--- src/rtl/writeback_select_pkg.sv ---
// ==[ writeback_select_pkg : shared FSM state, load formats, source indices | rev 1.0 ]==
`default_nettype none

package writeback_select_pkg;

  typedef enum logic [0:0] {
    IDLE     = 1'b0,
    WAIT_MEM = 1'b1
  } wb_state_e;

  localparam logic [2:0] FMT_LB  = 3'b000;
  localparam logic [2:0] FMT_LH  = 3'b001;
  localparam logic [2:0] FMT_LW  = 3'b010;
  localparam logic [2:0] FMT_LBU = 3'b100;
  localparam logic [2:0] FMT_LHU = 3'b101;

  localparam int SRC_ALU = 0;
  localparam int SRC_MEM = 1;
  localparam int SRC_PC4 = 2;
  localparam int SRC_IMM = 3;

endpackage

`default_nettype wire

--- src/rtl/writeback_select_load_extend.sv ---
// ==[ load_extend : combinational byte/halfword select with sign/zero extension | rev 1.0 ]==
`default_nettype none

module load_extend
  import writeback_select_pkg::*;
#(
  parameter int Data_Width = 32
) (
  input  logic [Data_Width-1:0] i_word,
  input  logic [2:0]            i_fmt,
  input  logic [1:0]            i_offset,
  output logic [Data_Width-1:0] o_result
);

  logic [7:0]  w_byte;
  logic [15:0] w_half;

  always_comb begin
    w_byte = i_word[{i_offset, 3'b000} +: 8];
    w_half = i_word[{i_offset[1], 4'b0000} +: 16];
    case (i_fmt)
      FMT_LB:  o_result = {{(Data_Width-8){w_byte[7]}}, w_byte};
      FMT_LH:  o_result = {{(Data_Width-16){w_half[15]}}, w_half};
      FMT_LBU: o_result = {{(Data_Width-8){1'b0}}, w_byte};
      FMT_LHU: o_result = {{(Data_Width-16){1'b0}}, w_half};
      default: o_result = i_word;  // LW and unlisted codes: full word
    endcase
  end

endmodule

`default_nettype wire

--- src/rtl/writeback_select.sv ---
// ==[ writeback_select : result source select and register writeback | rev 1.0 ]==
// ==[ Optional macro WB_TIMEOUT_EN adds a memory-wait timeout with MemErr pulse ]==
`default_nettype none

module writeback_select
  import writeback_select_pkg::*;
#(
  parameter int Data_Width = 32,
  parameter int Num_Src    = 4,
  parameter int Mem_Src    = SRC_MEM,
  parameter int Timeout    = 15
) (
  input  logic                          clk,
  input  logic                          rst_n,
  input  logic                          InValid,
  output logic                          InReady,
  input  logic [$clog2(Num_Src)-1:0]    SrcSel,
  input  logic [Num_Src*Data_Width-1:0] SrcData,
  input  logic [2:0]                    LoadFmt,
  input  logic [1:0]                    ByteOffset,
  input  logic [4:0]                    RdAddr,
  input  logic                          RegWriteIn,
  input  logic                          MemValid,
  output logic [Data_Width-1:0]         WriteData,
  output logic [4:0]                    WriteAddr,
  output logic                          WriteEn,
  output logic                          MemErr
);

  wb_state_e             state_q, state_d;
  logic [Data_Width-1:0] wdata_q, wdata_d;
  logic [4:0]            waddr_q, waddr_d;
  logic                  wen_q, wen_d;
  logic [4:0]            rd_q, rd_d;
  logic                  rw_q, rw_d;
  logic [2:0]            fmt_q, fmt_d;
  logic [1:0]            off_q, off_d;

  logic [Data_Width-1:0] w_sel_word;
  logic [Data_Width-1:0] w_mem_word;
  logic [Data_Width-1:0] w_ext_word;
  logic [2:0]            w_ext_fmt;
  logic [1:0]            w_ext_off;
  logic                  w_is_mem;
  int                    w_eff_sel;

`ifdef WB_TIMEOUT_EN
  localparam int CNT_W = (Timeout > 1) ? $clog2(Timeout + 1) : 1;
  localparam logic [CNT_W-1:0] CNT_LAST = CNT_W'(Timeout - 1);
  logic [CNT_W-1:0] cnt_q, cnt_d;
  logic             err_q, err_d;
`endif

  // Out-of-range selects fall back to slot 0, which also decides memory-ness.
  always_comb begin
    w_eff_sel  = 0;
    w_sel_word = SrcData[Data_Width-1:0];
    for (int i = 0; i < Num_Src; i++) begin
      if (int'(SrcSel) == i) begin
        w_eff_sel  = i;
        w_sel_word = SrcData[i*Data_Width +: Data_Width];
      end
    end
  end

  assign w_is_mem   = (w_eff_sel == Mem_Src);
  assign w_mem_word = SrcData[Mem_Src*Data_Width +: Data_Width];
  assign w_ext_fmt  = (state_q == IDLE) ? LoadFmt    : fmt_q;
  assign w_ext_off  = (state_q == IDLE) ? ByteOffset : off_q;

  load_extend #(
    .Data_Width (Data_Width)
  ) u_load_extend (
    .i_word   (w_mem_word),
    .i_fmt    (w_ext_fmt),
    .i_offset (w_ext_off),
    .o_result (w_ext_word)
  );

  always_comb begin
    state_d = state_q;
    wdata_d = wdata_q;
    waddr_d = waddr_q;
    wen_d   = 1'b0;
    rd_d    = rd_q;
    rw_d    = rw_q;
    fmt_d   = fmt_q;
    off_d   = off_q;
`ifdef WB_TIMEOUT_EN
    cnt_d   = '0;
    err_d   = 1'b0;
`endif
    case (state_q)
      IDLE: begin
        if (InValid) begin
          if (!w_is_mem) begin
            wdata_d = w_sel_word;
            waddr_d = RdAddr;
            wen_d   = RegWriteIn && (RdAddr != 5'd0);
          end else if (MemValid) begin
            wdata_d = w_ext_word;
            waddr_d = RdAddr;
            wen_d   = RegWriteIn && (RdAddr != 5'd0);
          end else begin
            rd_d    = RdAddr;
            rw_d    = RegWriteIn;
            fmt_d   = LoadFmt;
            off_d   = ByteOffset;
            state_d = WAIT_MEM;
          end
        end
      end
      WAIT_MEM: begin
        if (MemValid) begin
          wdata_d = w_ext_word;
          waddr_d = rd_q;
          wen_d   = rw_q && (rd_q != 5'd0);
          state_d = IDLE;
        end
`ifdef WB_TIMEOUT_EN
        else if (cnt_q == CNT_LAST) begin
          err_d   = 1'b1;
          state_d = IDLE;
        end else begin
          cnt_d = cnt_q + 1'b1;
        end
`endif
      end
      default: state_d = IDLE;
    endcase
  end

  always_ff @(posedge clk or negedge rst_n) begin
    if (!rst_n) begin
      state_q <= IDLE;
      wdata_q <= '0;
      waddr_q <= '0;
      wen_q   <= 1'b0;
      rd_q    <= '0;
      rw_q    <= 1'b0;
      fmt_q   <= '0;
      off_q   <= '0;
`ifdef WB_TIMEOUT_EN
      cnt_q   <= '0;
      err_q   <= 1'b0;
`endif
    end else begin
      state_q <= state_d;
      wdata_q <= wdata_d;
      waddr_q <= waddr_d;
      wen_q   <= wen_d;
      rd_q    <= rd_d;
      rw_q    <= rw_d;
      fmt_q   <= fmt_d;
      off_q   <= off_d;
`ifdef WB_TIMEOUT_EN
      cnt_q   <= cnt_d;
      err_q   <= err_d;
`endif
    end
  end

  assign InReady   = (state_q == IDLE);
  assign WriteData = wdata_q;
  assign WriteAddr = waddr_q;
  assign WriteEn   = wen_q;
`ifdef WB_TIMEOUT_EN
  assign MemErr    = err_q;
`else
  assign MemErr    = 1'b0;
`endif

endmodule

`default_nettype wire
--- config.mk ---
export PLATFORM = asap7
export DESIGN_NAME = writeback_select
export DESIGN_NICKNAME = d
export VERILOG_FILES = /design/src/rtl/writeback_select_pkg.sv /design/src/rtl/writeback_select_load_extend.sv /design/src/rtl/writeback_select.sv
export SDC_FILE = /design/constraint.sdc
export NUM_CORES = 1
export LEC_CHECK = 0
export ABC_AREA = 0
export BUFFER_PORTS_ARGS = -buffer_cell BUFx2_ASAP7_75t_R
export CORE_MARGIN = 0.5
export CORE_UTILIZATION = 40
export CORNER = TC
export DETAILED_ROUTE_END_ITERATION = 7
export GPL_TIMING_DRIVEN = 0
export HOLD_SLACK_MARGIN = 10.0
export PLACE_DENSITY = 0.67
export SLEW_MARGIN = 15
export SYNTH_ARGS = -nofsm -noshare
export SYNTH_HDL_FRONTEND = slang
export SYNTH_SLANG_ARGS = --single-unit
--- constraint.sdc ---
# times in ps, capacitances in fF
create_clock -name clk -period 635 [get_ports clk]
set_input_delay 31.75 -clock clk [delete_from_list [all_inputs] [get_ports clk]]
set_output_delay 31.75 -clock clk [all_outputs]
set_load 1 [all_outputs]
==> results of run 1 <==
==> metal layers <==
metal  routed length [µm]  track usage (%)
M7                      0                0
M6                      0                0
M5                    112            4.583
M4                    304            4.583
M3                    938            25.43
M2                    732            29.92
==> layout make-up <==
type                    instances  area (µm²)
flip-flops and latches         50       18.95
inverters                      57       2.522
multi-input cells             386       39.41
tie cells                      51       2.231
clock buffers                   6      0.6853
plain buffers                  46       4.024
clock inverters                 2      0.1458
repair buffers                211       15.38
fillers                       943       74.94
well taps                      94       2.741
==> state kept, by name, indices dropped and copies added, names as in the netlist <==
| register | cells |
|---|---|
| WriteData | 32 |
| WriteAddr | 5 |
| rd_q | 5 |
| fmt_q | 3 |
| off_q | 2 |
| WriteEn | 1 |
| rw_q | 1 |
| state_q | 1 |
==> cells in the mapped netlist, types with 10 or more instances <==
| cell | count | area, µm² |
|---|---|---|
| OAI21x1 | 11 | 1.283 |
| OA211x2 | 26 | 3.033 |
| AOI21x1 | 18 | 2.100 |
| BUFx2 | 34 | 2.479 |
| OA21x2 | 51 | 5.205 |
| OR3x1 | 29 | 2.537 |
| OR2x2 | 11 | 0.9623 |
| DFFASRHQNx1 | 50 | 18.95 |
| AND2x2 | 36 | 3.149 |
| INVx1 | 56 | 2.449 |
| AND3x1 | 10 | 0.8748 |
| AO221x1 | 15 | 2.187 |
| OA22x2 | 11 | 1.604 |
| NAND2x1 | 32 | 2.799 |
| AO32x1 | 12 | 1.400 |
| AO21x1 | 88 | 7.698 |
==> worst register-to-register path: stages, from the launching register on <==
cell	delay (ps)
DFFASRHQNx1	66
BUFx6f	27
BUFx12f	21
BUFx3	30
NAND2x1	27
OR4x1	57
BUFx3	40
NAND2x1	19
OA21x2	24
==> logic make-up after synthesis <==
group,after synthesis,synth area share [%]
compound gates,247,41.41
buf+inv,103,10.07
flops,50,29.16
other cells,2,0.1346
simple gates,139,19.22
==> cells in the final DEF, fill, tap and decap left out, types with 5 or more instances in the layout <==
cell type	n
AND2x2	36
DFFASRHQNx1	50
TIEHIx1	50
AO221x1	15
OA211x2	26
INVx1	56
BUFx2	245
OA22x2	11
NOR2x1	8
AOI211x1	6
BUFx4	5
OR4x1	5
NAND2x1	32
AOI21x1	18
OR3x1	29
AND3x1	10
AO32x1	12
OR2x2	11
AOI22x1	7
AO21x1	88
OA21x2	51
OAI21x1	11
==> timing repair <==
action	CTS	global route
hold endpoints to repair	18	3
hold buffers	26	3
setup endpoints to repair	0	0
==> path summary, 6_finish.rpt <==
path / start / to / slack (ps) / cells after the start
min in group clk: ByteOffset[1] / off_q[1] / 13 / 3
worst max register to register: state_q / rd_q[3] / 307 / 8
max in group asynchronous: rst_n / WriteData[5] / 571 / 1
worst max-delay path: state_q / rd_q[3] / 307 / 8
worst min register to register: WriteData[6] / WriteData[6] / 56 / 1
worst min-delay path: rst_n / WriteData[22] / 11 / 1
==> stage by stage <==
stage	utilization [%]	hold slack [ps]	total power, W
3_3_place_gp	51.63	57.02	0.0002653
4_1_cts	53.33	10.18	0.0003213
2_1_floorplan	-	10.59	0.0002179
6_report	53.46	11.39	0.0003219
5_1_grt	53.46	10.19	0.0003326
3_5_place_dp	51.63	57.57	0.0002672
==> power breakdown <==
| group | internal, W | switching (W) |
|---|---|---|
| clock | 0.0000209 | 0.0000317 |
| combinational | 0.0000817 | 0.0000720 |
| sequential | 0.000105 | 0.0000108 |
==> out/results.txt, run 1 <==
run status - finished clean
Setup TNS - 0 ps
Overflow after GRT - 0
vias post-DR - 6641
area grow syn2layout - 32.46%
cts bufs inserted - 5
slowest stage cell, crit path - DFFASRHQNx1
post-layout min period - 328.2 ps
clock sinks - 50
syn_area_per_cell - 0.1201 µm²
# IOs - 185
Post-CTS Setup Inserts - 0
n_diodes - 0
DRT antenna net count - 0
CP top delay family - buffers and inverters
clk buf depth - 2
Initial Util - 40.36%
Achievable Freq - 3.047 GHz
sequential element share of the synthesized area - 29.16%
cts repair resizes - 0
HP Class - in -> async
CTS tree - built
pre-CTS setup slack - 312.8 ps
drt drc - 0
vias per cell - 7.354
RSZ-0062 raised after global routing - false
Final WS setup - 306.8 ps
max incr delay on CP - 66 ps
VDD IR max - 0.001392 V
Arr. time, crit path - 372 ps
CP Data Required Time - 678 ps
critical-path maximum fanout - 10
fin. max-slew vios - 0
worst-skew pair later-pin latency - 59 ps
Max Clock Skew - 3.556 ps
Seq cells post-synth - 50
Cell Area, Synth - 65.00 µm²
final WL - 2087 µm
H-tree levels - 2
Post-Synthesis Cells - 541
Setup crit end kind - flip-flop
GP Congestion - 0.6032
LEAKAGE - 63.46 nW
port bufs - 182
asr flop ratio synth - 100.0%
Rows - 47
non-filler instance count after layout - 903
Final Hold Viols - 0
CTS root buffer - BUFx4
Primary FF master, synth - DFFASRHQNx1
largest net degree at the start of global routing - 51
number of buffers and inverters on the critical path - 4
final number of setup-violating endpoints - 0
Yosys cell types - 35
YS warnings - 1
final clock period utilization by the worst path - 51.69%
DP HPWL - 1714 µm
PwrDens - 3739 mW/mm²
post-route cell area - 86.09 µm²
Overall Global Routing Usage - 13.19%
WL/cell - 2.311 µm
Rel. slew slack - 25.04%
Worst-Margin Slew - 239.9 ps
critical-path cell list - BUFx6f > BUFx12f > BUFx3 > NAND2x1 > OR4x1 > BUFx3 > NAND2x1 > OA21x2
Post-Place Cell Area - 83.15 µm²
Max Cap Violations - 0
core area - 161.0 µm²
fraction of layout cells with a size suffix above 1 - 50.06%
Clk pin slew, worst setup/hold paths - 29 ps
CP Launch Type - flip-flop
die span in x - 13.75 µm
die area - 189.0 µm²
DP Cell Count - 866
DR iter-0 viols - 212
vias in the first global route - 6362
Die Ht - 13.75 µm
first-pass GRT wire length - 3158 µm
fin nets - 953
worst setup path category - reg -> reg
first-pass detailed-route iteration total - 4
No activity file was read; power rests on OpenSTA's default activity.
==> run 2: changes to the inputs <==
Settings changed: ABC_AREA 0 to 1, PLACE_DENSITY 0.67 to 0.66.
Clock period 635 ps to 310 ps, I/O delays scaled along.
==> out/results.txt, run 2 <==
Max Clock Skew - 4.373 ps
Final Hold Viols - 0
Die Ht - 14.61 µm
Area contributors post-synth - DFFASRHQNx1 (26%), OAI21x1 (11%), AOI21x1 (9.1%)
commonest cells after routing, fill and taps aside - BUFx2 (373), AO21x1 (72), OAI21x1 (69)
LEAKAGE - 79.99 nW
die span in x - 14.61 µm
syn_area_per_cell - 0.1156 µm²
DRT antenna net count - 0
worst setup path category - reg -> reg
Seq cells post-synth - 50
CP Data Required Time - 355 ps
largest net degree at the start of global routing - 51
final clock period utilization by the worst path - 101.5%
first-pass detailed-route iteration total - 4
Largest register FFs - 32
Primary FF master, synth - DFFASRHQNx1
post-route cell area - 107.4 µm²
VDD IR max - 0.002677 V
most common cell in the netlist - AO21x1
Rows - 50
CTS root buffer - BUFx4
Clk pin slew, worst setup/hold paths - 32 ps
final WL - 2331 µm
clk buf depth - 2
DP Cell Count - 973
non-filler instance count after layout - 1157
DP HPWL - 1741 µm
Setup crit end kind - flip-flop
post-layout min period - 314.5 ps
vias per cell - 6.570
switching power - 0.0003032 W
vias in the first global route - 7165
fin nets - 1201
CP Launch Type - flip-flop
clock power share - 14.5%
sequential element share of the synthesized area - 25.58%
die area - 213.5 µm²
first-pass GRT wire length - 3500 µm
fin. max-slew vios - 0
Pint - 0.0004445 W
fraction of layout cells with a size suffix above 1 - 48.25%
RSZ-0062 raised after global routing - true
WL/cell - 2.015 µm
failing checks - setup timing
Overflow after GRT - 0
Final Total Pwr - 0.0007478 W
H-tree levels - 2
YS warnings - 1
asr flop ratio synth - 100.0%
HP Class - in -> async
worst-skew pair later-pin latency - 62 ps
critical-path maximum fanout - 6
top post-synthesis cells by count - AO21x1 (72), OAI21x1 (69), INVx1 (62)
clock sinks - 50
Yosys top cell area share - 25.58%
core area - 183.0 µm²
Hold WS - 9.018 ps
Post-Synthesis Cells - 641
cts bufs inserted - 5
Post-Place Cell Area - 92.50 µm²
most common cell after layout, fill and taps aside - BUFx2
Initial Util - 40.49%
final number of setup-violating endpoints - 9
drt drc - 0
area grow syn2layout - 44.88%
run status - finished, violations left
Final WS setup - -4.516 ps
CTS tree - built
Cell Area, Synth - 74.10 µm²
Achievable Freq - 3.179 GHz
DR iter-0 viols - 104
Fillers - 1088
Overall Global Routing Usage - 13.21%
Max Cap Violations - 0
combinational fraction of design power - 54.7%
n_diodes - 0
GP Congestion - 0.5824
# IOs - 185
pre-CTS setup slack - -10.41 ps
PwrDens - 6966 mW/mm²
part of the power in registers - 30.8%
Arr. time, crit path - 360 ps
leading area contributor after synthesis - DFFASRHQNx1
port bufs - 183
switching share of power - 40.55%
Yosys cell types - 34
vias post-DR - 7602
Rel. slew slack - 27.26%
Worst-Margin Slew - 232.8 ps
==> run 2: changes by cell type in the layout (fill, tap and decap cells not counted), moves of 16 or more <==
cell / change
OAI21x1: +58
NOR2x1: +44
BUFx2: +128
AO21x1: -16
OA211x2: -20
AOI21x1: +40
==> run 2: metal layers <==
| layer | part of all wire [%] | wire length [µm] | up-vias | global-route usage [%] |
|---|---|---|---|---|
| M7 | 0 | 0 | - | 0 |
| M2 | 36 | 847 | 3990 | 30.85 |
| M1 | - | - | 2943 | - |
| M4 | 11 | 257 | 114 | 2.584 |
| M6 | 0 | 0 | 0 | 0 |
| M3 | 49 | 1151 | 555 | 27.34 |
| M5 | 3.2 | 74 | 0 | 3.210 |
==> run 2: cell type report <==
class | count | area (µm²) | share of cell area (%)
Buffer | 47 | 4.301 | 4.007
Clock buffer | 5 | 0.5103 | 0.4753
Clock inverter | 3 | 0.3062 | 0.2852
Inverter | 65 | 2.974 | 2.771
Multi-Input combinational cell | 476 | 48.42 | 45.10
Sequential cell | 50 | 18.95 | 17.66
Tap cell | 100 | 2.916 | 2.716
Tie cell | 51 | 2.231 | 2.078
Timing Repair Buffer | 360 | 26.74 | 24.91
==> run 2: final timing paths <==
check                           endpoint  cells after the start          start  slack, ps
max                        WriteData[27]                      9        state_q         -5
min                        WriteData[12]                      2          rst_n          9
max reg2reg                WriteData[27]                      9        state_q         -5
min reg2reg                WriteData[31]                      1  WriteData[31]         59
max in group asynchronous  WriteData[29]                      2          rst_n        254
min in group clk           WriteData[21]                      5   SrcData[117]         12
==> run 2: timing repair <==
item,in CTS,in global routing
endpoints found under the hold margin,99,3
setup buffers,3,14
endpoints found under the setup margin,30,29
cloned,0,3
gates resized for setup,7,22
hold buffers,154,3
pin swaps,1,8
==> run 2: worst max-delay path, cell delays in order, from the launching register on <==
cell	delay (ps)
DFFASRHQNx1	76
BUFx6f	31
NAND2x2	13
OAI21x1	21
BUFx6f	26
NOR3x1	16
OAI21x1	29
NAND3x1	47
NOR2x1	21
OAI21x1	14
==> run 2: power by group through the flow <==
stage,logic (W),registers (W),clock network [W]
detailed placement,0.000349,0.000235,0
floorplan,0.000249,0.000233,0
global route,0.000427,0.000232,0.000115
global placement,0.000347,0.000235,0
finish,0.000409,0.000230,0.000108
CTS,0.000394,0.000230,0.000109
==> run 2: through the flow <==
stage	setup TNS, ps	util, %
2_1_floorplan	0	-
3_3_place_gp	-131.4	50.55
3_5_place_dp	-151.2	50.55
4_1_cts	0	57.35
5_1_grt	-183.2	58.67
6_report	-18.46	58.67
==> run 2: kinds of logic after synthesis <==
kind of cell | synth area share [%]
and+or+nand+nor | 27.67
buffers and inverters | 9.425
other | 0.1181
AOI/OAI and AO/OA | 37.21
DFF | 25.58
==> run 3: changes to the inputs <==
Settings changed: BUFFER_PORTS_ARGS -buffer_cell BUFx2_ASAP7_75t_R to unset, DONT_BUFFER_PORTS set to 1, PLACE_DENSITY 0.66 to unset.
==> out/results.txt, run 3 (synthesized netlist as in run 2, its figures left out) <==
run status - finished, violations left
failing checks - setup timing
Die Ht - 14.61 µm
M2 Wirelength - 837 µm
vias per cell - 6.972
clk buf depth - 2
Setup crit end kind - flip-flop
CP Data Required Time - 354 ps
pre-CTS setup slack - -19.32 ps
HP Class - in -> async
Achievable Freq - 3.196 GHz
port bufs - 0
LEAKAGE - 79.06 nW
vias in the first global route - 6624
slowest stage cell, crit path - DFFASRHQNx1
CTS root buffer - BUFx4
post-route cell area - 105.3 µm²
CP top delay family - buffers and inverters
core area - 183.0 µm²
final clock period utilization by the worst path - 100.9%
critical-path maximum fanout - 6
CTS tree - built
# IOs - 185
fin. max-slew vios - 0
M4 wire length - 323 µm
worst-skew pair later-pin latency - 62 ps
die span in x - 14.61 µm
fraction of layout cells with a size suffix above 1 - 46.56%
DR iter-0 viols - 135
Clk pin slew, worst setup/hold paths - 33 ps
Worst-Margin Slew - 236.6 ps
RR Endpoint - WriteData[23]
number of buffers and inverters on the critical path - 4
critical-path cell list - BUFx6f > NAND2x2 > OAI21x1 > BUFx6f > NOR2x2 > INVx4 > NOR2x1 > NAND2x1 > NAND2x2 > BUFx6f > OAI21x1 > AOI21x1
die area - 213.5 µm²
area grow syn2layout - 42.17%
post-layout min period - 312.9 ps
RSZ-0062 raised after global routing - true
Overflow after GRT - 0
Max Cap Violations - 0
instance count on the critical path - 12
first-pass GRT wire length - 3477 µm
Initial Util - 40.49%
PwrDens - 6934 mW/mm²
crit-path most repeated cell - BUFx6f
DR WL M3 - 1247 µm
DP HPWL - 1751 µm
final WL - 2492 µm
commonest cells after routing, fill and taps aside - BUFx2 (324), AO21x1 (72), OAI21x1 (69)
DRT antenna net count - 0
Reg2Reg Depth - 12
Register-to-Register Setup Slack - -3 ps
most common cell after layout, fill and taps aside - BUFx2
largest net degree at the start of global routing - 51
fin nets - 1160
first-pass detailed-route iteration total - 4
GP Congestion - 0.6042
Final Hold Viols - 0
n_diodes - 0
CP Launch Type - flip-flop
WL/cell - 2.233 µm
Final WS setup - -2.897 ps
max incr delay on CP - 78 ps
H-tree levels - 2
cts bufs inserted - 5
Rel. slew slack - 26.06%
Largest register FFs - 32
Arr. time, crit path - 357 ps
Rows - 50
drt drc - 0
worst setup path category - reg -> reg
clock sinks - 50
Critical R2R Launch - state_q
crit path to - WriteData[23]
Post-Place Cell Area - 79.15 µm²
Overall Global Routing Usage - 13.30%
Final Total Pwr - 0.0007305 W
final number of setup-violating endpoints - 13
VDD IR max - 0.002370 V
vias post-DR - 7781
Worst setup startpoint - state_q
Hold WS - 7.438 ps
Max Clock Skew - 4.468 ps
## run 3: metrics by stage
step	setup TNS, ps	cells	utilization, %
after floorplan	0	690	-
after global placement	-339.1	790	43.26
after detailed placement	-411.8	790	43.26
after CTS	-86.60	980	51.63
after global routing	-289.8	1116	57.57
final	-16.81	1116	57.57
## run 3: cell type report
class                      count  area [µm²]
tie                           51       2.231
clock buffer                   5      0.5103
inverter                      65       3.091
fill                        1021       77.64
sequential                    50       18.95
timing repair buffer         318       23.81
tap                          100       2.916
buffer                        48       4.593
multi-input combinational    476       48.68
clock inverter                 3      0.5540
## run 3: worst min-delay path by stage
| stage | endpoint | from | cells past startpoint |
|---|---|---|---|
| 6_report | WriteData[12] | rst_n | 2 |
| 5_1_grt | WriteData[11] | SrcData[43] | 5 |
| 4_1_cts | WriteData[1] | SrcData[97] | 5 |
| 3_5_place_dp | WriteData[12] | rst_n | 0 |
| 3_3_place_gp | WriteData[12] | rst_n | 0 |
| 2_1_floorplan | WriteAddr[0] | rst_n | 0 |
## run 3: power by group
group | switching [W] | internal, W
Sequential | 0.0000218 | 0.000209
Combinational | 0.000205 | 0.000182
Clock | 0.0000763 | 0.0000368
## run 3: per-layer routing
layer / part of all wire (%) / GRT usage, % / up-vias
M6: 0 / 0 / 0
M7: 0 / 0 / -
M2: 34 / 29.55 / 4085
M5: 3.4 / 2.938 / 0
M1: - / - / 2859
M4: 13 / 4.999 / 126
M3: 50 / 27.14 / 711
## run 3: timing repair
action	in CTS	in global routing
hold buffers	166	127
setup endpoints to repair	36	31
hold endpoints to repair	100	39
pin swaps	3	13
gates resized for setup	25	21
setup buffers	13	9
gates cloned	3	0
## run 3: worst register-to-register path, delay by kind of cell (launching register included)
| kind | cells | stage delay, ps |
|---|---|---|
| buf+inv | 4 | 92 |
| simple gates | 5 | 80 |
| compound gates | 3 | 44 |
| flops | 1 | 78 |
